<file path="src/rtl/gnr_ctrl_pkg.sv">
// Shared types and helpers for the gene-network attractor sequencer.
// The TRANS state is only reachable when GNR_TRANSIENT_EN is defined.
package gnr_ctrl_pkg;

    localparam int unsigned CNT_W_DEF = 16;

    typedef enum logic [2:0] {
        IDLE,
        INIT,
        MEET,
        PERIOD,
        TRANS,
        DONE
    } state_t;

    typedef enum logic [1:0] {
        TR_RST,
        TR_LEAD,
        TR_WALK
    } trans_phase_t;

    // True when one more step would take the counter to the limit.
    // Counters are at most 32 bits wide.
    function automatic logic at_limit(input logic [31:0] cnt, input logic [31:0] lim);
        return (lim == 32'd0) || (cnt >= lim - 32'd1);
    endfunction

endpackage

</file>
<file path="src/rtl/gnr_vec_cmp.sv">
// Tortoise/hare equality with step-count qualifiers (minimum count, even-only).
// Operands are the nodes' own registered outputs, so the hit is usable as a Mealy decision.
module gnr_vec_cmp
    import gnr_ctrl_pkg::*;
#(
    parameter int unsigned N_NODES = 8,
    parameter int unsigned CNT_W   = CNT_W_DEF
) (
    input  logic [N_NODES-1:0] i_a,
    input  logic [N_NODES-1:0] i_b,
    input  logic [CNT_W-1:0]   i_cnt,
    input  logic [CNT_W-1:0]   i_min,
    input  logic               i_need_even,
    output logic               o_eq,
    output logic               o_hit
);

    logic [N_NODES-1:0] w_diff;

    for (genvar gi = 0; gi < N_NODES; gi++) begin : g_bit
        assign w_diff[gi] = i_a[gi] ^ i_b[gi];
    end

    assign o_eq  = ~|w_diff;
    assign o_hit = o_eq && (i_cnt >= i_min) && (!i_need_even || !i_cnt[0]);

endmodule

</file>
<file path="src/rtl/gnr_attractor_ctrl.sv">
// Floyd cycle-detection sequencer driving a Boolean gene-network node array.
// Define GNR_TRANSIENT_EN to add the transient-length phase and res_transient output.
module gnr_attractor_ctrl
    import gnr_ctrl_pkg::*;
#(
    parameter int unsigned N_NODES   = 8,
    parameter int unsigned CNT_W     = CNT_W_DEF,
    parameter int unsigned MAX_STEPS = 32'hFFFF
) (
    input  logic               clk,
    input  logic               rst,
    input  logic               start,
    input  logic [N_NODES-1:0] init_in,
    input  logic [N_NODES-1:0] s0_vec,
    input  logic [N_NODES-1:0] s1_vec,
    output logic               reset_nos,
    output logic               start_s0,
    output logic               start_s1,
    output logic [N_NODES-1:0] init_state,
    output logic               busy,
    output logic               res_valid,
    input  logic               res_ready,
    output logic               res_timeout,
    output logic [CNT_W-1:0]   res_meet,
    output logic [CNT_W-1:0]   res_period,
`ifdef GNR_TRANSIENT_EN
    output logic [CNT_W-1:0]   res_transient,
`endif
    output logic [N_NODES-1:0] res_state
);

    localparam logic [CNT_W-1:0] CNT_ONE = {{(CNT_W-1){1'b0}}, 1'b1};
    localparam logic [CNT_W-1:0] CNT_TWO = CNT_ONE + CNT_ONE;

    state_t             r_state, w_state_next;
    logic [CNT_W-1:0]   r_cnt, w_cnt_next;
    logic [N_NODES-1:0] r_init, w_init_next;
    logic [N_NODES-1:0] r_res_state, w_res_state_next;
    logic [CNT_W-1:0]   r_meet, w_meet_next;
    logic [CNT_W-1:0]   r_period, w_period_next;
    logic               r_timeout, w_timeout_next;
    logic [CNT_W-1:0]   w_cmp_min;
    logic               w_cmp_even;
    logic               w_eq;
    logic               w_hit;
    logic               w_lim;
`ifdef GNR_TRANSIENT_EN
    trans_phase_t       r_phase, w_phase_next;
    logic [CNT_W-1:0]   r_transient, w_transient_next;
`endif

    gnr_vec_cmp #(
        .N_NODES (N_NODES),
        .CNT_W   (CNT_W)
    ) u_cmp (
        .i_a         (s0_vec),
        .i_b         (s1_vec),
        .i_cnt       (r_cnt),
        .i_min       (w_cmp_min),
        .i_need_even (w_cmp_even),
        .o_eq        (w_eq),
        .o_hit       (w_hit)
    );

    assign w_lim = at_limit(32'(r_cnt), 32'(MAX_STEPS));

    // MEET needs k even and >=2; PERIOD any p>=1; the transient walk checks even counts from 0.
    always_comb begin
        w_cmp_min  = '0;
        w_cmp_even = 1'b1;
        case (r_state)
            MEET:   w_cmp_min = CNT_TWO;
            PERIOD: begin
                w_cmp_min  = CNT_ONE;
                w_cmp_even = 1'b0;
            end
            default: ;
        endcase
    end

    always_comb begin
        w_state_next     = r_state;
        w_cnt_next       = r_cnt;
        w_init_next      = r_init;
        w_res_state_next = r_res_state;
        w_meet_next      = r_meet;
        w_period_next    = r_period;
        w_timeout_next   = r_timeout;
`ifdef GNR_TRANSIENT_EN
        w_phase_next     = r_phase;
        w_transient_next = r_transient;
`endif
        reset_nos        = 1'b0;
        start_s0         = 1'b0;
        start_s1         = 1'b0;
        case (r_state)
            IDLE: begin
                if (start) begin
                    w_init_next      = init_in;
                    w_res_state_next = '0;
                    w_meet_next      = '0;
                    w_period_next    = '0;
                    w_timeout_next   = 1'b0;
`ifdef GNR_TRANSIENT_EN
                    w_transient_next = '0;
`endif
                    w_state_next     = INIT;
                end
            end
            INIT: begin
                reset_nos    = 1'b1;
                w_cnt_next   = '0;
                w_state_next = MEET;
            end
            MEET: begin
                if (w_hit) begin
                    w_meet_next      = r_cnt >> 1;
                    w_res_state_next = s0_vec;
                    w_cnt_next       = '0;
                    w_state_next     = PERIOD;
                end else begin
                    start_s0 = 1'b1;
                    start_s1 = 1'b1;
                    if (w_lim) begin
                        w_timeout_next = 1'b1;
                        w_state_next   = DONE;
                    end else begin
                        w_cnt_next = r_cnt + CNT_ONE;
                    end
                end
            end
            PERIOD: begin
                if (w_hit) begin
                    w_period_next = r_cnt;
                    w_cnt_next    = '0;
`ifdef GNR_TRANSIENT_EN
                    w_phase_next  = TR_RST;
                    w_state_next  = TRANS;
`else
                    w_state_next  = DONE;
`endif
                end else begin
                    start_s1 = 1'b1;
                    if (w_lim) begin
                        w_timeout_next   = 1'b1;
                        w_meet_next      = '0;
                        w_res_state_next = '0;
                        w_state_next     = DONE;
                    end else begin
                        w_cnt_next = r_cnt + CNT_ONE;
                    end
                end
            end
`ifdef GNR_TRANSIENT_EN
            // Both copies restart at init; the hare is first led one period ahead,
            // then both walk in lockstep until they coincide at the attractor entry.
            TRANS: begin
                case (r_phase)
                    TR_RST: begin
                        reset_nos    = 1'b1;
                        w_cnt_next   = '0;
                        w_phase_next = TR_LEAD;
                    end
                    TR_LEAD: begin
                        start_s1 = 1'b1;
                        if (r_cnt == r_period - CNT_ONE) begin
                            w_cnt_next   = '0;
                            w_phase_next = TR_WALK;
                        end else begin
                            w_cnt_next = r_cnt + CNT_ONE;
                        end
                    end
                    default: begin
                        if (w_hit) begin
                            w_transient_next = r_cnt >> 1;
                            w_state_next     = DONE;
                        end else begin
                            start_s0 = 1'b1;
                            start_s1 = ~r_cnt[0];
                            if (w_lim) begin
                                w_timeout_next   = 1'b1;
                                w_meet_next      = '0;
                                w_period_next    = '0;
                                w_res_state_next = '0;
                                w_state_next     = DONE;
                            end else begin
                                w_cnt_next = r_cnt + CNT_ONE;
                            end
                        end
                    end
                endcase
            end
`endif
            DONE: begin
                if (res_ready) begin
                    w_state_next = IDLE;
                end
            end
            default: w_state_next = IDLE;
        endcase
    end

    always_ff @(posedge clk) begin
        if (rst) begin
            r_state     <= IDLE;
            r_cnt       <= '0;
            r_init      <= '0;
            r_res_state <= '0;
            r_meet      <= '0;
            r_period    <= '0;
            r_timeout   <= 1'b0;
`ifdef GNR_TRANSIENT_EN
            r_phase     <= TR_RST;
            r_transient <= '0;
`endif
        end else begin
            r_state     <= w_state_next;
            r_cnt       <= w_cnt_next;
            r_init      <= w_init_next;
            r_res_state <= w_res_state_next;
            r_meet      <= w_meet_next;
            r_period    <= w_period_next;
            r_timeout   <= w_timeout_next;
`ifdef GNR_TRANSIENT_EN
            r_phase     <= w_phase_next;
            r_transient <= w_transient_next;
`endif
        end
    end

    assign init_state  = r_init;
    assign busy        = (r_state != IDLE) && (r_state != DONE);
    assign res_valid   = (r_state == DONE);
    assign res_timeout = r_timeout;
    assign res_meet    = r_meet;
    assign res_period  = r_period;
    assign res_state   = r_res_state;
`ifdef GNR_TRANSIENT_EN
    assign res_transient = r_transient;
`endif

endmodule
</file>
<file path="config.mk">
export PLATFORM = asap7
export DESIGN_NAME = gnr_attractor_ctrl
export DESIGN_NICKNAME = d
export VERILOG_FILES = /design/src/rtl/gnr_ctrl_pkg.sv /design/src/rtl/gnr_vec_cmp.sv /design/src/rtl/gnr_attractor_ctrl.sv
export SDC_FILE = /design/constraint.sdc
export NUM_CORES = 1
export LEC_CHECK = 0
export ABC_AREA = 1
export BUFFER_PORTS_ARGS = -buffer_cell BUFx2_ASAP7_75t_R
export CORE_ASPECT_RATIO = 2
export CORE_MARGIN = 0.75
export CORE_UTILIZATION = 35
export CORNER = WC
export CTS_BUF_LIST = BUFx4_ASAP7_75t_R BUFx8_ASAP7_75t_R
export CTS_CLUSTER_SIZE = 14
export DETAILED_ROUTE_END_ITERATION = 10
export PLACE_DENSITY = 0.59
export SLEW_MARGIN = 15
export SYNTH_ARGS = -nofsm -noshare
export SYNTH_HDL_FRONTEND = slang
export SYNTH_SLANG_ARGS = --single-unit
</file>
<file path="constraint.sdc">
# times in ps, capacitances in fF
create_clock -name clk -period 555 [get_ports clk]
set_clock_uncertainty 15 [all_clocks]
set_input_delay 27.75 -clock clk [delete_from_list [all_inputs] [get_ports clk]]
set_output_delay 27.75 -clock clk [all_outputs]
set_load 5 [all_outputs]
</file>
==> results of run 1 <==
==> cell type report <==
| cell class | count | area, sq um | share of cell area, % |
|---|---|---|---|
| Inverter | 78 | 3.528 | 4.521 |
| Tap cell | 142 | 4.141 | 5.305 |
| Clock buffer | 13 | 1.473 | 1.887 |
| Timing Repair Buffer | 129 | 9.652 | 12.37 |
| Tie cell | 1 | 0.04374 | 0.05604 |
| Sequential cell | 67 | 19.54 | 25.03 |
| Clock inverter | 2 | 0.1312 | 0.1681 |
| Multi-Input combinational cell | 357 | 39.54 | 50.66 |
==> final timing paths <==
path	endpoint	from	slack (ps)	depth (start not counted)
max	start_s1	r_state[1]$_SDFFE_PP0P_	28	8
min reg2reg	res_timeout$_SDFFE_PP0P_	res_timeout$_SDFFE_PP0P_	65	1
min	r_cnt[15]$_SDFFE_PP0P_	rst	8	3
max reg2reg	res_period[6]$_SDFFE_PP0P_	r_state[1]$_SDFFE_PP0P_	34	10
==> where the power goes <==
| group | internal [W] | leakage [nW] | switching [W] |
|---|---|---|---|
| clock | 0.0000381 | 26.5 | 0.0000393 |
| combinational | 0.0000640 | 714 | 0.000142 |
| sequential | 0.000134 | 174 | 0.00000918 |
| total | 0.000236 | 914 | 0.000190 |
==> worst register-to-register path: cells and delay by family, from the launching register on <==
family | cells | stage delay, ps
AO/OA/AOI/OAI | 1 | 24
buffers and inverters | 1 | 38
flip-flops | 1 | 114
AND/OR/NAND/NOR | 8 | 305
==> cell families after synthesis <==
group           Yosys count
simple gates            219
buf+inv                 118
compound gates          113
flops                    67
xor+xnor                 25
other cells               1
==> routing by layer <==
metal / global-route usage (%) / vias to the layer above
M2: 12.92 / 2414
M1: - / 1919
M7: 0 / -
M3: 18.18 / 168
M5: 2.835 / 0
M4: 1.927 / 63
M6: 0 / 0
==> cell usage in the layout, fill, tap and decap left out, types with 4 or more instances in the layout <==
master,synthesis,final
INVx2,4,6
INVx1,73,72
BUFx5,1,4
AOI21x1,56,56
XOR2x2,16,16
XNOR2x2,9,9
AO21x1,4,4
AND2x2,4,4
AND3x1,42,42
NAND2x1,69,69
OA211x2,8,8
NOR2x2,5,5
BUFx3,4,5
BUFx4,0,11
DFFHQNx1,67,67
OAI21x1,44,44
NAND3x1,27,27
NOR3x1,6,6
BUFx2,27,120
NOR2x1,55,55
==> state kept, by name, summed over array words and instances, names as in the netlist <==
register	cells
init_state	8
r_cnt	16
r_state	3
res_meet	15
res_period	16
res_state	8
res_timeout	1
==> metrics by stage <==
| stage | hold slack, ps | total power [W] | utilization, % | instance area [sq um] |
|---|---|---|---|---|
| floorplan | 38.95 | 0.0003291 | - | 66.24 |
| global placement | 63.99 | 0.0003515 | 39.85 | 74.26 |
| detailed placement | 64.01 | 0.0003534 | 39.85 | 74.26 |
| CTS | 5.004 | 0.0004312 | 41.89 | 78.05 |
| global route | 4.558 | 0.0004443 | 41.89 | 78.05 |
| finish | 8.244 | 0.0004277 | 41.89 | 78.05 |
==> what timing repair did <==
action,CTS,global route
hold buffers,30,0
resized for setup,0,0
hold endpoints to repair,36,0
==> results.json, run 1 <==
{
  "status": "complete, no violations",
  "coreArea_sq_um": 186.3,
  "post-synth-top-count-cell": "INVx1",
  "vias": 4564,
  "rsz0062_at_grt": "false",
  "clkTransAtPathRegs_ps": 35,
  "nNetsFinal": 671,
  "routedWlPerCell_um": 1.767,
  "cts_buffers": 9,
  "synth_cell_types": 29,
  "synth_fa_ha_area_share_pct": 0,
  "fin_crit_sh_pct": 94.91,
  "final_antenna_net_count": 0,
  "critPathMaxFanout": 4,
  "synth-seq-cells": 67,
  "drive_above_1_share_pct": 30.45,
  "num_antenna_cells": 0,
  "clkSinkCount": 67,
  "rows": 71,
  "cp_slowest_cell": "DFFHQNx1",
  "endpoint_kind": "output port",
  "yosys-top-cells-count": "73 x INVx1, 69 x NAND2x1, 67 x DFFHQNx1",
  "critPathKind": "flip-flop to output port",
  "gp_congestion": 0.5451,
  "ir_worst_vdd_mv": 1.798,
  "drv_cap": 0,
  "grt_max_degree": 43,
  "wl_m3_um": 821,
  "ys_seq_area_share_pct": 29.50,
  "yosys.area_share.simple_pct": 33.83,
  "io_buffers": 80,
  "wl_m2_um": 435,
  "fmax_mhz": 1898,
  "die_w_um": 11.23,
  "first_pass_iters": 4,
  "post-cts-setup-buffers": 0,
  "die_area_sq_um": 235.3,
  "setup_tns_ps": 0,
  "syn_nets": 571,
  "ys.flop_type": "DFFHQNx1",
  "wl_m4_um": 72,
  "path_buf_inv": 2,
  "clock_latency_ps": 94,
  "cts-root-buf": "BUFx4",
  "synthXorXnorAreaFrac_pct": 6.053,
  "remaining_drc_errors": 0,
  "fillers": 1003,
  "overflow": 0,
  "place_inst": 744,
  "setup_slack_ps": 28.24,
  "syn-instance-count": 543,
  "start_util_pct": 35.55,
  "path_common_cell": "NOR2x2",
  "synth_comb_area_leader": "simple AND/OR/NAND/NOR gates",
  "leakage_nw": 914.2,
  "slew_violations": 0,
  "crit_chain": "INVx2 > NAND2x1 > NOR2x1 > NAND3x1 > NOR2x2 > NOR2x2 > NOR2x2 > BUFx2",
  "drt_iter0_markers": 89,
  "tritoncts": "done",
  "grt_use_total_pct": 7.523,
  "crit_family": "simple AND/OR/NAND/NOR gates",
  "required_ps": 512,
  "synth_area_sq_um": 66.24,
  "arrival_ps": 484,
  "top_layer_used": "M5",
  "dp_hpwl_um": 1093,
  "drt-total-wl_um": 1394,
  "syn_avg_cell_area_sq_um": 0.1220,
  "synthTopCellsByArea": "DFFHQNx1 29%, AOI21x1 9.9%, NAND2x1 9.1%",
  "clockBufferDepth": 2,
  "yosysTopAreaCell": "DFFHQNx1",
  "pre_cts_slack_ps": 37.98,
  "tightest_slew_ps": 240.3,
  "critical-path-max-stage-delay_ps": 114,
  "setup_viol": 0,
  "pin_count": 82,
  "grt_pass1_wl_um": 2219,
  "netlist.area_leader.share_pct": 29.50,
  "hold_viol": 0,
  "period_needed_ps": 526.8,
  "async_flop_share_pct": 0,
  "synth_compound_area_share_pct": 19.81,
  "area_delta_synth_final_pct": 17.83,
  "slew_headroom_pct": 24.92,
  "yosys_warnings": 1,
  "final_cell_count_no_fill": 789,
  "vias_per_cell": 5.785,
  "cellPowerDensity_mw_per_mm2": 5481,
  "hp-class": "primary input to flip-flop",
  "cp-start-kind": "flip-flop",
  "h-tree-depth": 3,
  "grt_pass1_vias": 4634,
  "die_h_um": 20.95
}
Note: power is estimated with default switching activity, not from simulation.
==> run 2, diff against run 1 <==
- PLACE_DENSITY: 0.59 -> 0.65
==> results.json, run 2 (synthesis results as in run 1) <==
{
  "io_buffers": 80,
  "setup_tns_ps": 0,
  "final_cell_count_no_fill": 788,
  "leakage_nw": 913.2,
  "final_cell_mix": "120 x BUFx2, 71 x INVx1, 69 x NAND2x1",
  "wl_m3_um": 776,
  "vias_per_cell": 5.901,
  "tritoncts": "done",
  "num_antenna_cells": 0,
  "fillers": 953,
  "final_area_sq_um": 78.00,
  "clockBufferDepth": 2,
  "nNetsFinal": 670,
  "status": "complete, no violations",
  "remaining_drc_errors": 0,
  "setup_viol": 0,
  "required_ps": 629,
  "fin_util_pct": 41.86,
  "critPathKind": "flip-flop to flip-flop",
  "hold_viol": 0,
  "grt_pass1_vias": 4643,
  "cp-start-kind": "flip-flop",
  "post-cts-setup-buffers": 0,
  "ir_worst_vdd_mv": 1.599,
  "die_h_um": 20.95,
  "final_antenna_net_count": 0,
  "drt_iter0_markers": 100,
  "area_delta_synth_final_pct": 17.76,
  "critPathMaxFanout": 23,
  "drive_above_1_share_pct": 30.50,
  "clock_latency_ps": 93,
  "dp_hpwl_um": 1062,
  "endpoint_kind": "flip-flop",
  "slew_headroom_pct": 22.53,
  "fmax_mhz": 1879,
  "rsz0062_at_grt": "false",
  "coreArea_sq_um": 186.3,
  "period_needed_ps": 532.1,
  "tightest_slew_ps": 247.9,
  "place_inst": 744,
  "clkTransAtPathRegs_ps": 31,
  "cts-root-buf": "BUFx4",
  "final_common_cell": "BUFx2",
  "clkSinkCount": 67,
  "top_layer_used": "M5",
  "cts_buffers": 9,
  "die_area_sq_um": 235.3,
  "grt_pass1_wl_um": 2118,
  "overflow": 0,
  "cellPowerDensity_mw_per_mm2": 5487,
  "hp-class": "primary input to flip-flop",
  "gp_congestion": 0.5733,
  "start_util_pct": 35.55,
  "slew_violations": 0,
  "critical-path-max-stage-delay_ps": 113,
  "first_pass_iters": 4,
  "arrival_ps": 606,
  "dpl-instance-area_sq_um": 74.27,
  "pin_count": 82,
  "fin_crit_sh_pct": 95.88,
  "die_w_um": 11.23,
  "vias": 4650,
  "drt-total-wl_um": 1345,
  "wl_m2_um": 428,
  "h-tree-depth": 3,
  "routedWlPerCell_um": 1.707,
  "wl_m4_um": 77,
  "worst_hold_slack_ps": 8.021,
  "drv_cap": 0,
  "crit_chain": "INVx2 > NAND2x1 > NOR2x1 > NAND3x1 > NOR2x2 > OAI21x1 > NAND2x1 > BUFx5 > NAND3x1 > AOI21x1 > BUFx2",
  "grt_max_degree": 43,
  "grt_use_total_pct": 7.121,
  "cp_slowest_cell": "DFFHQNx1",
  "rows": 71
}
## run 2: power by group
group	internal (W)	total [W]	switching, W
Clock	0.0000381	0.0000761	0.0000380
Combinational	0.0000650	0.000208	0.000143
Sequential	0.000134	0.000144	0.00000910
Total	0.000237	0.000428	0.000190
## run 2: per-layer routing
metal	vias up	global-route usage, %
M7	-	0
M6	0	0
M3	207	17.02
M1	1917	-
M5	0	2.939
M2	2459	12.03
M4	67	2.031
## run 2: final cells by class
class                   instances  area [sq um]  area share [%]
clock inverters                 2        0.1312          0.1682
multi-input cells             357         39.54           50.69
flip-flops and latches         67         19.54           25.05
repair buffers                128         9.594           12.30
well taps                     142         4.141           5.308
tie cells                       1       0.04374         0.05607
clock buffers                  13         1.473           1.888
inverters                      78         3.543           4.542
## run 2: metrics by stage
step           total power (W)  setup WS, ps
6_report             0.0004280         22.85
3_3_place_gp         0.0003526         45.79
2_1_floorplan        0.0003291         49.96
5_1_grt              0.0004432         2.009
3_5_place_dp         0.0003541         39.42
4_1_cts              0.0004309         22.51
## run 2: final timing paths
path / from / end / slack (ps) / cells past startpoint
worst max-delay path: r_state[1]$_SDFFE_PP0P_ / res_state[2]$_SDFFE_PP0P_ / 23 / 11
worst max register to register: r_state[1]$_SDFFE_PP0P_ / res_state[2]$_SDFFE_PP0P_ / 23 / 11
worst min-delay path: rst / res_state[0]$_SDFFE_PP0P_ / 8 / 3
worst min register to register: res_timeout$_SDFFE_PP0P_ / res_timeout$_SDFFE_PP0P_ / 64 / 1
## run 2: repair_timing
action                     4_1_cts  5_1_grt
hold buffers                    29        0
hold endpoints to repair        34        0
resized for setup                0        1
setup endpoints to repair        0        1
## run 2: worst max-delay path: cells and delay by family (launching register included)
kind | cells | cell delay [ps]
simple gates | 6 | 187
flops | 1 | 113
compound gates | 2 | 67
buf+inv | 3 | 142
==> run 3, diff against run 2 <==
- PLACE_DENSITY: 0.65 -> 0.67
- clock period: 555 -> 480 ps (I/O delays scaled with it)
==> results.json, run 3 (synthesis results as in run 1) <==
{
  "die_area_sq_um": 235.3,
  "clkTransAtPathRegs_ps": 36,
  "start_util_pct": 35.55,
  "clkSinkCount": 67,
  "cp-start-kind": "flip-flop",
  "required_ps": 441,
  "critPathMaxFanout": 18,
  "period_needed_ps": 489.1,
  "grt_pass1_vias": 4852,
  "arrival_ps": 450,
  "status": "complete, but fails checks",
  "rows": 71,
  "tightest_slew_ps": 244.3,
  "routedWlPerCell_um": 1.768,
  "drt-total-wl_um": 1471,
  "die_h_um": 20.95,
  "drive_above_1_share_pct": 37.97,
  "grtUsagem3_pct": 17.97,
  "hp-class": "primary input to flip-flop",
  "dp_hpwl_um": 1097,
  "grt_util_m2_pct": 12.18,
  "final_antenna_net_count": 0,
  "vias_per_cell": 5.882,
  "first_pass_iters": 3,
  "remaining_drc_errors": 0,
  "cts-root-buf": "BUFx4",
  "clock_latency_ps": 94,
  "combPwrFrac_pct": 55.2,
  "tritoncts": "done",
  "place_inst": 758,
  "io_buffers": 80,
  "slew_violations": 0,
  "power_switching_w": 0.0002433,
  "final_common_cell": "BUFx2",
  "num_antenna_cells": 0,
  "nNetsFinal": 713,
  "internal_power_w": 0.0003045,
  "setup_slack_ps": -9.061,
  "endpoint_kind": "output port",
  "cts_buffers": 9,
  "coreArea_sq_um": 186.3,
  "cellPowerDensity_mw_per_mm2": 6532,
  "hold_viol": 0,
  "die_w_um": 11.23,
  "p_clk_share_pct": 15.1,
  "critPathKind": "flip-flop to output port",
  "final_cell_count_no_fill": 832,
  "swShare_pct": 44.33,
  "gp_congestion": 0.5757,
  "multi_input_area_sq_um": 40.82,
  "setup_viol": 27,
  "vias": 4894,
  "h-tree-depth": 3,
  "drv_cap": 0,
  "area_delta_synth_final_pct": 26.83,
  "grt_use_total_pct": 7.451,
  "leakage_nw": 1041,
  "grt_max_degree": 43,
  "fin_crit_sh_pct": 101.9,
  "pre_cts_slack_ps": 13.07,
  "top_usage_layer": "M3",
  "drt_iter0_markers": 74,
  "rsz0062_at_grt": "true",
  "pin_count": 82,
  "fillers": 952,
  "final_cell_mix": "139 x BUFx2, 69 x INVx1, 67 x DFFHQNx1",
  "final-seq-area_sq_um": 19.54,
  "fmax_mhz": 2045,
  "seqPwrFrac_pct": 29.8,
  "grt_pass1_wl_um": 2205,
  "ir_worst_vdd_mv": 2.259,
  "overflow": 0,
  "slew_headroom_pct": 23.66,
  "violations": "setup timing",
  "grtUsagem4_pct": 2.031,
  "clockBufferDepth": 2
}
## run 3: final timing paths
path                                                  end  slack [ps]  cells after the start                      from
worst max-delay path                             start_s0          -9                      6   r_state[0]$_SDFFE_PP0P_
worst min-delay path              r_state[2]$_SDFFE_PP0P_           6                      5                 res_ready
worst max register to register  res_state[1]$_SDFFE_PP0P_          -6                     10     r_cnt[6]$_SDFFE_PP0P_
worst min register to register   res_timeout$_SDFFE_PP0P_          64                      1  res_timeout$_SDFFE_PP0P_
## run 3: through the flow
step / cell area [sq um] / util (%) / hold slack [ps] / setup TNS [ps] / power (W)
floorplan: 66.56 / - / 35.20 / -884.5 / 0.0003842
global placement: 76.02 / 40.80 / 63.46 / 0 / 0.0004229
detailed placement: 76.02 / 40.80 / 64.71 / 0 / 0.0004251
CTS: 80.35 / 43.12 / 5.507 / -246.1 / 0.0005120
global route: 84.01 / 45.09 / 5.090 / -651.1 / 0.0005656
finish: 84.01 / 45.09 / 5.740 / -86.51 / 0.0005487
## run 3: power by group through the flow
stage | Clock, W | Sequential (W) | Combinational (W)
floorplan | 0 | 0.000169 | 0.000215
global placement | 0 | 0.000169 | 0.000253
detailed placement | 0 | 0.000170 | 0.000255
CTS | 0.0000838 | 0.000164 | 0.000264
global route | 0.0000878 | 0.000164 | 0.000314
finish | 0.0000827 | 0.000163 | 0.000303
## run 3: layer usage
metal  part of all wire [%]  routed length, um
M2                       29                428
M5                      5.4                 80
M6                        0                  0
M7                        0                  0
M4                      6.6                 97
M3                       59                864
## run 3: critical path, stage by stage, from the launching register on
cell and delay [ps]:
DFFHQNx1 111, BUFx4f 60, NAND2x1 43, NOR2x1 41, INVx1 34, NOR2x1 27, BUFx3 40
## run 3: final cells by class
type / instances / area share [%]
Clock buffer: 11 / 1.336
Clock inverter: 5 / 0.4165
Inverter: 78 / 4.287
Multi-Input combinational cell: 357 / 48.59
Sequential cell: 67 / 23.26
Tap cell: 142 / 4.929
Tie cell: 1 / 0.05207
Timing Repair Buffer: 171 / 17.13
## run 3: repair_timing
item | 4_1_cts | 5_1_grt
gates resized for setup | 8 | 44
gates cloned | 0 | 5
hold endpoints to repair | 35 | 0
pin swaps | 8 | 20
endpoints found under the setup margin | 2 | 58
hold buffers | 30 | 0
setup buffers | 7 | 18
